The PDK used here is IHP SG13G2 with a modified .lib file: the timing, capacitance and power values were changed, while the .lef, .gds and wire RC files are unchanged. All results below are for the modified .lib, and differ from what the original PDK gives.

## config.mk

```make
export PLATFORM = ihp-sg13g2
export DESIGN_NAME = harness_uart_tx
export DESIGN_NICKNAME = d
export VERILOG_FILES = /design/src/rtl/harness_uart_tx.sv
export SDC_FILE = /design/constraint.sdc
export NUM_CORES = 1
export LEC_CHECK = 0
export ABC_AREA = 1
export BUFFER_PORTS_ARGS = -buffer_cell sg13g2_buf_2
export CAP_MARGIN = 10
export CORE_MARGIN = 18
export CORE_UTILIZATION = 40
export DETAILED_ROUTE_END_ITERATION = 7
export LIB_FILES = /design/modified/sg13g2_stdcell_typ_1p20V_25C.lib
export PLACE_DENSITY = 0.55
export SYNTH_ARGS = -nofsm -noshare
export SYNTH_HDL_FRONTEND = slang
export SYNTH_SLANG_ARGS = --single-unit
```

## constraint.sdc

```tcl
create_clock -name clock -period 1.55 [get_ports clock]
set_input_delay 0.155 -clock clock [delete_from_list [all_inputs] [get_ports clock]]
set_output_delay 0.155 -clock clock [all_outputs]
set_load 0.02 [all_outputs]
```

## src/rtl/harness_uart_tx.sv

```systemverilog
// One-byte 8N1 UART transmitter, LSB first, BAUD_DIV clocks per bit.
module harness_uart_tx #(
  parameter int BAUD_DIV = 16
) (
  input  logic       clock,
  input  logic       reset,
  input  logic       clr,
  input  logic       start,
  input  logic [7:0] data,
  output logic       busy,
  output logic       txd
);

  localparam int BW = (BAUD_DIV > 2) ? $clog2(BAUD_DIV) : 1;
  localparam logic [BW-1:0] BAUD_LAST = BW'(BAUD_DIV - 1);

  logic [BW-1:0] baud_q;
  logic [3:0]    bits_q;
  logic [8:0]    shift_q;

  // Frame sequencer: start bit is driven on acceptance, then data and stop bits shift out.
  always_ff @(posedge clock or negedge reset) begin
    if (!reset) begin
      baud_q  <= '0;
      bits_q  <= '0;
      shift_q <= '1;
      busy    <= 1'b0;
      txd     <= 1'b1;
    end else if (clr) begin
      baud_q  <= '0;
      bits_q  <= '0;
      shift_q <= '1;
      busy    <= 1'b0;
      txd     <= 1'b1;
    end else if (!busy) begin
      if (start) begin
        busy    <= 1'b1;
        txd     <= 1'b0;
        shift_q <= {1'b1, data};
        bits_q  <= 4'd9;
        baud_q  <= BAUD_LAST;
      end
    end else if (baud_q != '0) begin
      baud_q <= baud_q - BW'(1);
    end else if (bits_q == 4'd0) begin
      busy <= 1'b0;
      txd  <= 1'b1;
    end else begin
      txd     <= shift_q[0];
      shift_q <= {1'b1, shift_q[8:1]};
      bits_q  <= bits_q - 4'd1;
      baud_q  <= BAUD_LAST;
    end
  end

endmodule

```

## ihp-sg13g2_excerpts/config.mk

```make
# Some lines of ihp-sg13g2/config.mk
# A value set with ?= is a default, which the design's own settings replace.
export DONT_USE_CELLS += \
sg13g2_lgcp_1 \
sg13g2_sighold \
sg13g2_slgcp_1 \
sg13g2_dfrbp_2
export IO_PLACER_V ?= Metal2
export IO_PLACER_H ?= Metal3
export CORE_MARGIN ?= 17.5
export PLACE_DENSITY ?= 0.65
export MIN_ROUTING_LAYER    ?= Metal2
export MAX_ROUTING_LAYER    ?= Metal5
```

## ihp-sg13g2_excerpts/tech.lef

```lef
# Some lines of ihp-sg13g2/lef/sg13g2_tech.lef
LAYER Metal1
  TYPE ROUTING ;
  DIRECTION HORIZONTAL ;
  PITCH 0.42 ;
  WIDTH 0.16 ;
END Metal1
LAYER Metal2
  TYPE ROUTING ;
  DIRECTION VERTICAL ;
  PITCH 0.48 ;
  WIDTH 0.20 ;
END Metal2
LAYER Metal3
  TYPE ROUTING ;
  DIRECTION HORIZONTAL ;
  PITCH 0.42 ;
  WIDTH 0.20 ;
END Metal3
LAYER Metal4
  TYPE ROUTING ;
  DIRECTION VERTICAL ;
  PITCH 0.48 ;
  WIDTH 0.20 ;
END Metal4
LAYER Metal5
  TYPE ROUTING ;
  DIRECTION HORIZONTAL ;
  PITCH 0.42 ;
  WIDTH 0.20 ;
END Metal5
# Some lines of ihp-sg13g2/lef/sg13g2_stdcell.lef
SITE CoreSite
  CLASS CORE ;
  SIZE 0.48 BY 3.78 ;
END CoreSite
```

## ihp-sg13g2_excerpts/setRC.tcl

```tcl
# Some lines of ihp-sg13g2/setRC.tcl
# Resistance in kohm and capacitance in pF, per um of wire. Final timing uses extracted values instead.
set_layer_rc -layer Metal2 -resistance 2.53519E-03 -capacitance 1.69121E-04
set_layer_rc -layer Metal3 -resistance 1.54329E-03 -capacitance 1.82832E-04
set_layer_rc -layer Metal4 -resistance 6.31424E-04 -capacitance 1.66454E-04
set_layer_rc -layer Metal5 -resistance 6.84051E-04 -capacitance 8.57431E-05
set_wire_rc -signal -resistance 2.07259E-03 -capacitance 1.73072E-04
set_wire_rc -clock -resistance 2.48603E-03 -capacitance 1.44812E-04
```

## ihp-sg13g2_excerpts/modified/cells.lib

```liberty
/* modified .lib (not the original values) */
/* An excerpt, not the whole library; the values are the modified ones that the flow read. It holds,
   for a selection of cell families, the type with the most instances after synthesis of the first
   run. Some cells of the worst setup path after synthesis of the first run are included. Some of
   that path's arcs have their delay table, with only the index points near the path's slews and
   loads. Of an arc's conditions, only those that set its delay on the path are kept. The other
   tables are samples, cut to their first index points. Everything else is left out. */
/* /design/modified/sg13g2_stdcell_typ_1p20V_25C.lib (modified) */
library (sg13g2_stdcell_typ_1p20V_25C) {
  delay_model : table_lookup;
  capacitive_load_unit (1,pf);
  leakage_power_unit : "1pW";
  time_unit : "1ns";
  voltage_unit : "1V";
  nom_voltage : 1.2;
  power_lut_template (POWER_7x7ds1) {
    variable_1 : input_transition_time;
    variable_2 : total_output_net_capacitance;
  }
  lu_table_template (TIMING_DELAY_7x7ds1) {
    variable_1 : input_net_transition;
    variable_2 : total_output_net_capacitance;
  }
  power_lut_template (passive_POWER_7x1ds1) {
    variable_1 : input_transition_time;
  }
  cell (sg13g2_a22oi_1) {
    area : 10.8486;
    cell_leakage_power : 248.568;
    pin (Y) {
      direction : "output";
      function : "!((A1*A2)+(B1*B2))";
      timing () {
        related_pin : "A1";
        timing_sense : negative_unate;
        timing_type : combinational;
        cell_rise (TIMING_DELAY_7x7ds1) {
          index_1 ("0.0186, 0.0966, 0.174");
          index_2 ("0.001, 0.0234");
          values ( \
            "0.0913873, 0.313579", \
            "0.138627, 0.369867", \
            "0.166719, 0.416719" \
          );
        }
      }
    }
    pin (A1) {
      direction : "input";
      capacitance : 0.002576;
    }
    pin (A2) {
      direction : "input";
      capacitance : 0.00256942;
    }
    pin (B1) {
      direction : "input";
      capacitance : 0.00252143;
    }
    pin (B2) {
      direction : "input";
      capacitance : 0.00250277;
    }
  }
  cell (sg13g2_buf_8) {
    area : 23.5872;
    cell_leakage_power : 1565.48;
    pin (X) {
      direction : "output";
      function : "A";
      timing () {
        related_pin : "A";
        timing_sense : positive_unate;
        timing_type : combinational;
        cell_rise (TIMING_DELAY_7x7ds1) {
          index_1 ("0.0966, 0.174, 0.3294");
          index_2 ("0.001, 0.1872");
          values ( \
            "0.144265, 0.25825", \
            "0.182145, 0.299154", \
            "0.23692, 0.360802" \
          );
        }
      }
    }
    pin (A) {
      direction : "input";
      capacitance : 0.00591039;
    }
  }
  cell (sg13g2_dfrbpq_1) {
    area : 48.9888;
    cell_leakage_power : 1266.08;
    pin (Q) {
      direction : "output";
      function : "IQ";
      timing () {
        related_pin : "CLK";
        timing_sense : non_unate;
        timing_type : rising_edge;
        cell_rise (TIMING_DELAY_7x7ds1) {
          index_1 ("0.0186, 0.0966, 0.174");
          index_2 ("0.001, 0.0234, 0.039");
          values ( \
            "0.140681, 0.1994, 0.238385", \
            "0.174495, 0.233732, 0.272821", \
            "0.197597, 0.256725, 0.295804" \
          );
        }
      }
    }
    pin (CLK) {
      direction : "input";
      capacitance : 0.00213265;
      internal_power () {
        rise_power (passive_POWER_7x1ds1) {
          index_1 ("0.0186, 0.0966");
          values ( \
            "0.020547, 0.0198285" \
          );
        }
      }
    }
    pin (D) {
      direction : "input";
      capacitance : 0.00109311;
    }
    pin (RESET_B) {
      direction : "input";
      capacitance : 0.00391673;
    }
    ff (IQ,IQN) {
      clear : "RESET_B'";
      clocked_on : "CLK";
      next_state : "D";
    }
  }
  cell (sg13g2_inv_1) {
    area : 5.4432;
    cell_leakage_power : 91.3546;
    pin (Y) {
      direction : "output";
      function : "!(A)";
      internal_power () {
        related_pin : "A";
        rise_power (POWER_7x7ds1) {
          index_1 ("0.0186, 0.0966");
          index_2 ("0.001, 0.0234, 0.039");
          values ( \
            "0.00264196, 0.0033974, 0.00338701", \
            "0.00264118, 0.00297688, 0.00311027" \
          );
        }
      }
    }
    pin (A) {
      direction : "input";
      capacitance : 0.00209324;
    }
  }
  cell (sg13g2_inv_8) {
    area : 18.144;
    pin (Y) {
      direction : "output";
      function : "!(A)";
      timing () {
        related_pin : "A";
        timing_sense : negative_unate;
        timing_type : combinational;
        cell_fall (TIMING_DELAY_7x7ds1) {
          index_1 ("0.0186, 0.0966, 0.174");
          index_2 ("0.001, 0.1872");
          values ( \
            "0.0140246, 0.0636367", \
            "0.0273546, 0.10374", \
            "0.0340733, 0.133612" \
          );
        }
      }
    }
    pin (A) {
      direction : "input";
      capacitance : 0.016389;
    }
  }
  cell (sg13g2_nand2_2) {
    area : 10.8864;
    cell_leakage_power : 290.677;
    pin (Y) {
      direction : "output";
      function : "!(A*B)";
      timing () {
        related_pin : "B";
        timing_sense : negative_unate;
        timing_type : combinational;
        cell_fall (TIMING_DELAY_7x7ds1) {
          index_1 ("0.0966, 0.174");
          index_2 ("0.001, 0.0468");
          values ( \
            "0.0894746, 0.265439", \
            "0.110333, 0.314657" \
          );
        }
      }
    }
    pin (A) {
      direction : "input";
      capacitance : 0.00408188;
    }
    pin (B) {
      direction : "input";
      capacitance : 0.00417058;
    }
  }
  cell (sg13g2_nor2_1) {
    area : 7.2576;
    cell_leakage_power : 167.505;
    pin (Y) {
      direction : "output";
      function : "!(A+B)";
      internal_power () {
        related_pin : "B";
        rise_power (POWER_7x7ds1) {
          index_1 ("0.0186, 0.0966, 0.174");
          index_2 ("0.001, 0.0234");
          values ( \
            "0.00289849, 0.00344062", \
            "0.00279025, 0.00311195", \
            "0.0029902, 0.00308325" \
          );
        }
      }
    }
    pin (A) {
      direction : "input";
      capacitance : 0.00218929;
    }
    pin (B) {
      direction : "input";
      capacitance : 0.00210172;
    }
  }
  cell (sg13g2_nor2b_2) {
    area : 12.7008;
    pin (Y) {
      direction : "output";
      function : "!(A+!B_N)";
      timing () {
        related_pin : "A";
        timing_sense : negative_unate;
        timing_type : combinational;
        cell_fall (TIMING_DELAY_7x7ds1) {
          index_1 ("0.0186, 0.0966, 0.174");
          index_2 ("0.001, 0.0468");
          values ( \
            "0.0214559, 0.0815467", \
            "0.0420462, 0.130981", \
            "0.0528808, 0.168156" \
          );
        }
      }
    }
    pin (A) {
      direction : "input";
      capacitance : 0.00408359;
    }
    pin (B_N) {
      direction : "input";
      capacitance : 0.00192994;
    }
  }
  cell (sg13g2_o21ai_1) {
    area : 9.072;
    cell_leakage_power : 203.89;
    pin (Y) {
      direction : "output";
      function : "!((A1+A2)*B1)";
      timing () {
        related_pin : "B1";
        timing_sense : negative_unate;
        timing_type : combinational;
        when : "(!A1 * A2)";
        cell_rise (TIMING_DELAY_7x7ds1) {
          index_1 ("0.0186, 0.0966, 0.174");
          index_2 ("0.001, 0.0234, 0.039");
          values ( \
            "0.0262113, 0.103863, 0.156151", \
            "0.049992, 0.147256, 0.200681", \
            "0.0625123, 0.18345, 0.241251" \
          );
        }
      }
    }
    pin (A1) {
      direction : "input";
      capacitance : 0.0032704;
    }
    pin (A2) {
      direction : "input";
      capacitance : 0.00324038;
    }
    pin (B1) {
      direction : "input";
      capacitance : 0.00311334;
    }
  }
  cell (sg13g2_xnor2_1) {
    area : 14.5152;
    cell_leakage_power : 321.366;
    pin (Y) {
      direction : "output";
      function : "!(A^B)";
      timing () {
        related_pin : "A";
        timing_sense : non_unate;
        timing_type : combinational;
        cell_rise (TIMING_DELAY_7x7ds1) {
          index_1 ("0.0186, 0.0966, 0.174");
          index_2 ("0.001, 0.0234, 0.039");
          values ( \
            "0.0516763, 0.177094, 0.26253", \
            "0.0778409, 0.207654, 0.293435", \
            "0.0940948, 0.234049, 0.320571" \
          );
        }
      }
    }
    pin (A) {
      direction : "input";
      capacitance : 0.00416012;
    }
    pin (B) {
      direction : "input";
      capacitance : 0.00376535;
    }
  }
}
```

Results with the modified .lib:
Word level (Yosys, flattened, before mapping)
Cells that the tools add are included.
W data, S select, Z words.
{ "totals": {"regBits": 19, "input_bits": 12, "output_inout_bits": 2} }
{ "classes": {"add_sub_neg": 2, "eq_ne": 3, "muxes": 25, "n_reduce_logical": 6} }
{ "ops": {"columns": ["operator", "n"], "rows": [
  ["$mux W9", 5],
  ["$mux W4", 10],
  ["$mux W1", 10],
  ["$sub A4 B1 Y4 const B", 2],
  ["$ne A3 B3 Y1 const B", 2],
  ["$logic_not A4 Y1", 1],
  ["$ne A4 B4 Y1 const B", 1],
  ["$reduce_and A2 Y1", 2],
  ["$reduce_bool A4 Y1", 1],
  ["$reduce_and A3 Y1", 1],
  ["$reduce_bool A3 Y1", 1]
]} }

Depth between registers and ports, before layout
Gate-level depths: netlist of the first run.
{ "depth": {"word_depth": 5, "mapped_depth": 9, "depth_no_buf": 9} }

Worst setup path before layout of the first run
Ideal clock, no wire load.
{ "synth_path": {"path_kind": "register to register", "from": "register busy", "to": "register bits_q[2]", "arrival_ps": 976, "required_time_ps": 1447, "slack_ps": 471, "stages_incl_launch_ff": 10, "period_less_slack_ps": 1079, "cell_sequence": "dfrbpq_1 buf_8 inv_8 nor2_2 nand2_2 o21ai_1 buf_8 nor2b_2 nor2_2 inv_1"} }
{ "synth_between": {"elab_chain_len": 2} }
{ "synth_lines": {"columns": ["element", "line_no", "rtl"], "rows": [
  ["from (decl)", "10", "output logic busy,"],
  ["from (signal assigned)", "27", "busy <= 1'b0;"],
  ["from (signal assigned)", "33", "busy <= 1'b0;"],
  ["from (signal assigned)", "37", "busy <= 1'b1;"],
  ["$ne A3 B3 Y1 (no source line), or another cell as far along", null, null],
  ["$reduce_and A3 Y1 (no source line) / $mux W4 (equally long branches)", null, null],
  ["to (signal assigned)", "51", "bits_q <= bits_q - 4'd1;"],
  ["to (decl)", "18", "logic [3:0] bits_q;"]
]} }
Parallel ways exist; a longest one is shown, timed or not.
A chain may end at the register's enable or synchronous reset.

Worst setup path in the final report of the first run
{ "layout_path": {"from": "register bits_q[0]", "to": "register shift_q[3]"} }
{ "layout_between": {"elab_chain_len": 3} }
{ "layout_lines": {"columns": ["element", "line_no", "rtl"], "rows": [
  ["$logic_not A4 Y1", "45", "end else if (bits_q == 4'd0) begin"],
  ["$ne A3 B3 Y1 (no source line)", null, null],
  ["$reduce_and A3 Y1 (no source line)", null, null],
  ["to (signal assigned)", "39", "shift_q <= {1'b1, data};"],
  ["to (signal assigned)", "50", "shift_q <= {1'b1, shift_q[8:1]};"],
  ["to (decl)", "19", "logic [8:0] shift_q;"]
]} }
No other way between the ends.

The excerpt's cells in the synthesized netlist of the first run
{ "synth_cells_by_type": {"columns": ["cell", "n", "area_um2"], "rows": [
  ["nor2_1", 41, 297.6],
  ["inv_1", 31, 168.7],
  ["dfrbpq_1", 18, 881.8],
  ["a22oi_1", 7, 75.9],
  ["nor2b_2", 5, 63.5],
  ["o21ai_1", 5, 45.4],
  ["buf_8", 3, 70.8],
  ["inv_8", 1, 18.1],
  ["xnor2_1", 1, 14.5],
  ["nand2_2", 1, 10.9],
  ["other types (8)", 40, 411.9],
  ["all cells", 153, 2059.1]
]} }

Cell delays on the worst setup path before layout of the first run
Ideal clock, no wire load.
{ "synth_launch": {"path_kind": "register to register", "launch_clock_arrival_ns": 0.0000} }
{ "synth_path_arcs": {"columns": ["cell", "pins", "edge_in_out", "input_transition_ns", "fanout", "load_pF", "cell_delay_ns", "out_arrival_ns"], "rows": [
  ["dfrbpq_1", "CLK to Q", "rise to rise", 0.0000, 2, 0.0260, 0.1977, 0.1977],
  ["buf_8", "A to X", "rise to rise", 0.1022, 6, 0.0286, 0.1639, 0.3617],
  ["inv_8", "A to Y", "rise to fall", 0.0483, 8, 0.0223, 0.0260, 0.3876],
  ["nor2_2", "B to Y", "fall to rise", 0.0174, 10, 0.0271, 0.1173, 0.5049],
  ["nand2_2", "B to Y", "rise to fall", 0.1374, 2, 0.0049, 0.1168, 0.6217],
  ["o21ai_1", "B1 to Y", "fall to rise", 0.0700, 3, 0.0103, 0.0796, 0.7013],
  ["buf_8", "A to X", "rise to rise", 0.1403, 10, 0.0256, 0.1810, 0.8823],
  ["nor2b_2", "A to Y", "rise to fall", 0.0491, 1, 0.0039, 0.0341, 0.9164],
  ["nor2_2", "B to Y", "fall to rise", 0.0260, 1, 0.0021, 0.0391, 0.9554],
  ["inv_1", "A to Y", "rise to fall", 0.0305, 1, 0.0011, 0.0204, 0.9758]
]} }
{ "synth_path_end": {"arrival_ns": 0.9758, "required_time_ns": 1.4468, "slack_ns": 0.4710} }

Results with the modified .lib:
==> out/qor.yml, run 1 <==
synth_area_leaders: "dfrbpq_1 43%, nor2_1 14%, inv_1 8.2%, nor2_2 6.3%, nor2b_1 5.7%"
cp.required_ns: 1.73
critPathKind: "flop to flop"
ir_drop_v: 0.01211
floorplan.rows: 18
seq_area_sq_um: 881.8
cts_buffers: 5
gp_congestion: 0.4557
synth_seq_cells: 18
io_buffers: 13
grt_pass1_vias: 978
drt-initial-drc-count: 31
relSlewSlack_pct: 87.97
synth_cell_types: 18
tightest_slew_ns: 0.3015
synthCells: 153
clock_sinks: 18
antenna_cells: 0
grt_max_degree: 9
syn_area_per_cell_sq_um: 13.46
netlist.area_leader.share_pct: 42.82
antenna_found_initial: 0
crit_slowest_cell: "buf_1"
worst_r2r_path_depth: 8
setup_viol: 0
cts_max_level: 2
routedWlPerCell_um: 17.59
yosysMostFrequentCell: "nor2_1"
die_x_um: 107.8
drv_fanout: 0
critPathMaxStageDelay_ns: 0.32
fin_skew_ns: 0.003197
status: "finished clean"
grtUsageTotal_pct: 4.249
setup_ws_ns: 0.2947
cp_common_cell: "nor2_2"
timing.setup.tns_ns: 0
final.fill_count: 324
yosysTopAreaCell: "dfrbpq_1"
wl_um: 3078
insertion_delay_ns: 0.28
cts_buffer_depth: 2
grt-ovfl-total: 0
critPathLaunchType: "flop"
fp.coreArea_sq_mm: 0.004834
cts-root-buf: "buf_4"
drcViolationCount: 0
post-dp-hpwl_um: 2402
hold_class: "input pin to asynchronous set/reset pin"
taps: 0
end_kind: "flop"
die_area_sq_mm: 0.01161
cp_data_arrival_time_ns: 1.44
num-nets-final: 187
cts_tree: "built"
cp_top_family: "simple AND/OR/NAND/NOR gates"
drive_gt1_share_pct: 22.29
final-hold-violation-count: 0
dp_slack_ns: 0.2782
initial_utilization_pct: 42.61
viasPerCell: 5.240
synthesis.nets: 165
power_density_mw_per_mm2: 951.8
postCtsSetupBuffers: 0
hold_buffers: 0
path_cells: "nor2_2 > inv_1 > nor3_2 > nand2_2 > o21ai_1 > buf_1 > nor2b_1 > nor2_2"
top_level_ports: 14
first_pass_iters: 4
multi_input_area_sq_um: 905.4
period_minus_slack_ns: 1.255
yosysSeqAreaShare_pct: 42.82
dieHeight_um: 107.8
synth_common_cells: "41 x nor2_1, 31 x inv_1, 18 x dfrbpq_1"
crit_buf_inv: 2
crit_fanout: 8
area_growth_pct: 7.753
period_share_pct: 80.99
rsz0062_at_grt: "false"
slew_viol_final: 0
dominantRegCellSynth: "dfrbpq_1"
p_leak_nw: 469.7
cap_viol_max_count: 0
ys_warn_count: 1
clkTransAtPathRegs_ns: 0.06
fmax_ghz: 0.7966
syn_area_sq_mm: 0.002059
grt_pass1_wl_um: 5407
cts_resized: 0
path_depth: 8
vias: 917
antenna_left: 0
-- cells by family after synthesis --
group | Yosys count | share of synthesized area (%)
XOR/XNOR | 1 | 0.7049
AO/OA/AOI/OAI | 13 | 6.332
flip-flops | 18 | 42.82
buffers and inverters | 36 | 13.22
AND/OR/NAND/NOR | 85 | 36.92
-- stage by stage --
stage	power [mW]	hold WS (ns)	cell area, sq um	std cells	util [%]
floorplan	1.770	0.2423	2059	153	-
global placement	1.820	0.2890	2136	168	44.18
detailed placement	1.824	0.2901	2136	168	44.18
CTS	2.125	0.08531	2219	175	45.91
global route	2.196	0.07014	2219	175	45.91
finish	2.112	0.09263	2219	175	45.91
-- report_power, final --
group / switching [mW] / total, mW / internal [mW]
clock network: 0.0856 / 0.310 / 0.224
registers: 0.0426 / 1.46 / 1.42
logic: 0.142 / 0.338 / 0.196
total: 0.271 / 2.11 / 1.84
-- final timing paths --
kind	startpoint	end	slack [ns]
worst min-delay path	reset	shift_q[4]$_DFFE_PN1P_	0.09
max in group asynchronous	reset	baud_q[3]$_DFFE_PN0P_	1.07
worst max-delay path	bits_q[0]$_DFFE_PN0P_	shift_q[3]$_DFFE_PN1P_	0.29
worst min register to register	shift_q[6]$_DFFE_PN1P_	shift_q[6]$_DFFE_PN1P_	0.30
min in group clock	clr	busy$_DFF_PN0_	0.09
worst max register to register	bits_q[0]$_DFFE_PN0P_	shift_q[3]$_DFFE_PN1P_	0.29
-- area by class of cell --
cell class / instances / share of cell area, %
clock inverter: 2 / 0.4906
multi-input combinational: 99 / 40.80
sequential: 18 / 39.74
timing repair buffer: 19 / 7.277
inverter: 32 / 8.422
clock buffer: 5 / 3.271
-- per-layer routing --
layer	share of wire [%]	vias up	global-route usage (%)	routed length, um
Metal1	-	523	-	-
Metal2	52	383	10.17	1607
Metal3	46	11	7.173	1417
Metal4	1.7	0	0	53
Metal5	0	-	0	0
-- placed cells by master, fill, tap and decap left out --
cell	netlist	final
nor2b_1	13	13
nor3_2	1	1
nor2_2	12	12
buf_1	0	6
dfrbpq_1	18	18
buf_2	0	13
a22oi_1	7	7
inv_8	1	1
nor3_1	10	10
nor4_2	1	1
a21oi_1	1	1
inv_1	31	33
o21ai_1	5	5
xnor2_1	1	1
buf_4	1	5
nand2_2	1	1
nor4_1	1	1
nor2_1	41	41
nor2b_2	5	5
-- flip-flops by register name (all words and copies together) (netlist names) --
name,count
baud_q,4
busy,1
txd,1
shift_q,8
bits_q,4
Note: power is estimated with default switching activity, not from simulation.
==> run 2: changes to the inputs <==
--- a/config.mk
+++ b/config.mk
@@ -12,7 +12,7 @@
 export CORE_UTILIZATION = 40
 export DETAILED_ROUTE_END_ITERATION = 7
 export LIB_FILES = /design/modified/sg13g2_stdcell_typ_1p20V_25C.lib
-export PLACE_DENSITY = 0.55
+export PLACE_DENSITY = 0.57
 export SYNTH_ARGS = -nofsm -noshare
 export SYNTH_HDL_FRONTEND = slang
 export SYNTH_SLANG_ARGS = --single-unit
==> constraint.sdc (replaced) <==
create_clock -name clock -period 1.05 [get_ports clock]
set_input_delay 0.105 -clock clock [delete_from_list [all_inputs] [get_ports clock]]
set_output_delay 0.105 -clock clock [all_outputs]
set_load 0.02 [all_outputs]
Results with the modified .lib:
==> run 2 against run 1 <==
The run now ends with setup timing unresolved. Power is 59% higher. Sequential share of layout area decreased by 3.7 points. Clock-buffer cell count unchanged. Register-to-register slack worse by 0.33 ns. Global-route usage increased by 0.63 points. Via count grew 11%. Combinational power is 110% higher. Non-clock buffer count increased by 15. Cell area grew 11%. Utilization grew 5.1 points. Critical path depth grew 1. Final cell count is 8.6% higher.
==> out/qor.yml, run 2 (synthesis gave the netlist of run 1 again) <==
multi_input_area_sq_um: 956.2
crit_slowest_cell: "buf_8"
insertion_delay_ns: 0.29
fmax_ghz: 0.9250
top_level_ports: 14
rrSetupSlack_ns: -0.03
cp_data_arrival_time_ns: 1.28
switching_power_mw: 0.4612
fin_util_pct: 50.98
slew_viol_final: 0
grt-ovfl-total: 0
drv_fanout: 0
initial_utilization_pct: 42.61
die_x_um: 107.8
cp_common_cell: "nor2_2"
cts_buffers: 5
worst_r2r_path_depth: 9
drive_gt1_share_pct: 35.26
power_frac_clock_pct: 14.0
layout_common_cells: "32 x nor2_1, 29 x inv_1, 21 x nor2_2, 16 x buf_2"
cts_buffer_depth: 2
clkTransAtPathRegs_ns: 0.06
layout_commonest_cell: "nor2_1"
drcViolationCount: 0
routedWlPerCell_um: 19.51
hold_buffers: 0
floorplan.rows: 18
antenna_cells: 0
grtUsageTotal_pct: 4.884
violations: "setup timing"
dieHeight_um: 107.8
num-nets-final: 202
p_int_mw: 2.888
reg.largest.list: "shift_q (8), baud_q (4), bits_q (4)"
ir_drop_v: 0.006431
switching_share_pct: 13.77
post-dp-hpwl_um: 2734
fp.coreArea_sq_mm: 0.004834
seq_area_sq_um: 889.1
period_minus_slack_ns: 1.081
dp_slack_ns: -0.03968
critPathLaunchType: "flop"
worst_r2r_startpoint: "bits_q[1]$_DFFE_PN0P_"
crit_fanout: 7
grt_pass1_wl_um: 6026
taps: 0
top_register: "shift_q"
hold_class: "input pin to asynchronous set/reset pin"
cts_max_level: 2
wl_um: 3706
rsz0062_at_grt: "true"
seqPwrFrac_pct: 64.8
tightest_slew_ns: 0.2548
first_pass_iters: 4
die_area_sq_mm: 0.01161
final-hold-violation-count: 0
cts_tree: "built"
cap_viol_max_count: 0
vias: 1022
cp.required_ns: 1.25
r2r_end: "bits_q[1]$_DFFE_PN0P_"
area_growth_pct: 19.65
critPathKind: "flop to flop"
antenna_found_initial: 0
viasPerCell: 5.379
relSlewSlack_pct: 89.84
drt-initial-drc-count: 44
fin_skew_ns: 0.006911
p_leak_nw: 435.1
setup_viol: 8
p_total_mw: 3.349
cts-root-buf: "buf_4"
design_area_sq_mm: 0.002464
io_buffers: 13
antenna_left: 0
power_density_mw_per_mm2: 1359
p_comb_share_pct: 21.1
status: "finished with violations"
period_share_pct: 103.0
place_area_sq_mm: 0.002212
final.fill_count: 306
path_cells: "nor2_2 > inv_2 > nor3_2 > nand2_2 > o21ai_1 > buf_8 > nor2_2 > nor2_2 > inv_1"
timing.setup.tns_ns: -0.1439
end_kind: "flop"
grt_pass1_vias: 1050
largest_reg_flops: 8
critPathMaxStageDelay_ns: 0.21
grt_max_degree: 9
gp_congestion: 0.4585
clock_sinks: 18
setup_ws_ns: -0.03107
==> run 2: routing by layer <==
metal | track usage (%) | up-vias | wire length [um]
Metal5 | 0 | - | 0
Metal3 | 7.464 | 22 | 1574
Metal1 | - | 551 | -
Metal2 | 12.71 | 449 | 2039
Metal4 | 0 | 0 | 92
==> run 2: repair_timing <==
item,4_1_cts,5_1_grt
setup buffers,1,5
endpoints found under the hold margin,0,0
endpoints found under the setup margin,12,16
gates resized for setup,4,23
pin swaps,0,11
==> run 2: critical path: cells and delay by family, from the launching register on <==
kind | cells | cell delay (ns)
and+or+nand+nor | 5 | 0.44
DFF | 1 | 0.18
buffers and inverters | 3 | 0.26
AOI/OAI and AO/OA | 1 | 0.11
==> run 2: worst max-delay path by stage <==
stage | start | to | slack [ns] | depth (start not counted)
after global placement | bits_q[1]$_DFFE_PN0P_ | baud_q[0]$_DFFE_PN0P_ | -0.01 | 9
final | bits_q[1]$_DFFE_PN0P_ | bits_q[1]$_DFFE_PN0P_ | -0.03 | 9
after detailed placement | bits_q[1]$_DFFE_PN0P_ | baud_q[2]$_DFFE_PN0P_ | -0.04 | 9
after floorplan | busy$_DFF_PN0_ | bits_q[2]$_DFFE_PN0P_ | 0.03 | 9
after CTS | bits_q[1]$_DFFE_PN0P_ | bits_q[1]$_DFFE_PN0P_ | 0.001 | 9
after global routing | bits_q[1]$_DFFE_PN0P_ | bits_q[2]$_DFFE_PN0P_ | -0.12 | 9
==> run 2: power groups by stage <==
| stage | Sequential [mW] | Combinational [mW] | Clock [mW] |
|---|---|---|---|
| floorplan | 2.17 | 0.446 | 0 |
| global placement | 2.18 | 0.559 | 0 |
| detailed placement | 2.19 | 0.570 | 0 |
| CTS | 2.16 | 0.608 | 0.480 |
| global route | 2.18 | 0.778 | 0.513 |
| finish | 2.17 | 0.708 | 0.470 |
==> run 2: layout make-up <==
type                            instances  area share (%)
Clock buffer                            5           2.946
Clock inverter                          2          0.4418
Inverter                               32           7.879
Sequential cell                        18           36.08
Timing Repair Buffer                   34           13.84
Multi-Input combinational cell         99           38.81
==> run 2: metrics by stage <==
stage / hold slack [ns] / cells
after floorplan: 0.1923 / 153
after global placement: 0.2865 / 177
after detailed placement: 0.2895 / 177
after CTS: 0.06805 / 185
after global routing: 0.05693 / 190
final: 0.06997 / 190
==> run 3: changes to the inputs <==
--- a/config.mk
+++ b/config.mk
@@ -12,7 +12,7 @@
 export CORE_UTILIZATION = 40
 export DETAILED_ROUTE_END_ITERATION = 7
 export LIB_FILES = /design/modified/sg13g2_stdcell_typ_1p20V_25C.lib
-export PLACE_DENSITY = 0.57
+export PLACE_DENSITY_LB_ADDON = 0.25
 export SYNTH_ARGS = -nofsm -noshare
 export SYNTH_HDL_FRONTEND = slang
 export SYNTH_SLANG_ARGS = --single-unit
Results with the modified .lib:
==> run 3 against run 2 <==
The run still ends with setup timing unresolved. Clock power fell by 1%. Wire length shrank 4.3%. Highest routed layer unchanged. Utilization fell by 2.0 points. Worst hold slack worse by 0.031 ns.
==> out/qor.yml, run 3 (synthesis gave the netlist of run 1 again) <==
status: "finished with violations"
violations: "setup timing"
drcViolationCount: 0
crit_fanout: 4
p_int_mw: 2.804
p_leak_nw: 447.0
die_x_um: 107.8
period_share_pct: 102.1
drv_fanout: 0
antenna_cells: 0
clock_sinks: 18
cp_top_family: "simple AND/OR/NAND/NOR gates"
wl_um: 3545
setup_viol: 7
critPathLaunchType: "flop"
grt_pass1_wl_um: 5947
reg.largest.list: "shift_q (8), baud_q (4), bits_q (4)"
critPathMaxStageDelay_ns: 0.20
switching_share_pct: 13.65
place_area_sq_mm: 0.002208
insertion_delay_ns: 0.30
end_kind: "flop"
die_area_sq_mm: 0.01161
dp_slack_ns: -0.07567
p_total_mw: 3.248
numPlacedInstances: 177
seqPwrFrac_pct: 66.7
first_pass_iters: 4
route.metal3.wl_um: 1551
setup_ws_ns: -0.02189
vias: 981
power_density_mw_per_mm2: 1373
cp.required_ns: 1.25
hold_buffers: 0
fmax_ghz: 0.9329
crit_slowest_cell: "buf_2"
viasPerCell: 5.218
taps: 0
crit_buf_inv: 3
cp_data_arrival_time_ns: 1.27
power_frac_clock_pct: 14.3
finalNonFillerCells: 188
layout_common_cells: "37 x nor2_1, 30 x inv_1, 21 x buf_2, 16 x nor2_2, 16 x dfrbpq_1"
period_minus_slack_ns: 1.072
routedWlPerCell_um: 18.86
critPathKind: "flop to flop"
r2r_end: "bits_q[2]$_DFFE_PN0P_"
layout_commonest_cell: "nor2_1"
final-hold-violation-count: 0
holdWs_ns: 0.03895
worst_r2r_startpoint: "bits_q[1]$_DFFE_PN0P_"
clkTransAtPathRegs_ns: 0.06
fin_skew_ns: 0.004983
cap_viol_max_count: 0
gp_congestion: 0.4697
tightest_slew_ns: 0.3185
cts_buffer_depth: 2
floorplan.rows: 18
cts_max_level: 2
io_buffers: 13
worst_r2r_path_depth: 9
cts_tree: "built"
area_growth_pct: 14.89
grt_pass1_vias: 1046
rrSetupSlack_ns: -0.02
grt-ovfl-total: 0
relSlewSlack_pct: 87.30
num-nets-final: 200
path_cells: "nor2_2 > inv_2 > nor3_2 > nand2_2 > o21ai_1 > buf_2 > nor2b_2 > nor2_2 > inv_2"
crit_path_start: "bits_q[1]$_DFFE_PN0P_"
design_area_sq_mm: 0.002366
ir_drop_v: 0.01251
timing.setup.tns_ns: -0.09258
grtUsageTotal_pct: 4.820
metal2_length_um: 1919
dieHeight_um: 107.8
p_comb_share_pct: 19.0
wl_metal4_um: 74
slew_viol_final: 0
cts_buffers: 5
drive_gt1_share_pct: 30.85
hold_class: "input pin to asynchronous set/reset pin"
cts-root-buf: "buf_4"
switching_power_mw: 0.4432
top_register: "shift_q"
drt-initial-drc-count: 54
fp.coreArea_sq_mm: 0.004834
antenna_left: 0
antenna_found_initial: 0
fin_util_pct: 48.95
largest_reg_flops: 8
initial_utilization_pct: 42.61
top_level_ports: 14
rsz0062_at_grt: "true"
post-dp-hpwl_um: 2777
grt_max_degree: 9
run 3: cell types whose count changed in the layout (fill, tap and decap cells not counted), sizes merged:
cell,change
buf,-2
run 3: final cells by class:
| class | count | area [sq um] |
|---|---|---|
| Inverter | 32 | 192.3 |
| Clock buffer | 5 | 72.58 |
| Timing Repair Buffer | 32 | 270.3 |
| Clock inverter | 2 | 10.89 |
| Multi-Input combinational cell | 99 | 934.4 |
| Sequential cell | 18 | 885.4 |
| Fill cell | 313 | 2468 |
run 3: worst max path at each step:
stage	to	slack, ns	cells past startpoint
after global placement	shift_q[3]$_DFFE_PN1P_	0.02	5
after CTS	bits_q[1]$_DFFE_PN0P_	-0.01	9
after global routing	bits_q[2]$_DFFE_PN0P_	-0.12	9
after floorplan	bits_q[2]$_DFFE_PN0P_	0.03	9
final	bits_q[2]$_DFFE_PN0P_	-0.02	9
after detailed placement	baud_q[1]$_DFFE_PN0P_	-0.08	9
run 3: metal layers:
metal   track usage [%]  vias up  share of wire [%]
Metal1                -      550                  -
Metal5                0        -                  0
Metal2            11.82      414                 54
Metal3            7.851       17                 44
Metal4          0.08471        0                2.1
run 3: power groups by stage:
stage | Clock [mW] | Combinational (mW) | Sequential [mW]
floorplan | 0 | 0.446 | 2.17
global placement | 0 | 0.557 | 2.19
detailed placement | 0 | 0.566 | 2.19
CTS | 0.472 | 0.596 | 2.17
global route | 0.508 | 0.687 | 2.18
finish | 0.464 | 0.617 | 2.17
run 3: what timing repair did:
item,4_1_cts,5_1_grt
pin swaps,1,6
setup buffers,4,0
hold endpoints to repair,0,0
gates resized for setup,4,11
endpoints found under the setup margin,15,16
cloned,0,0
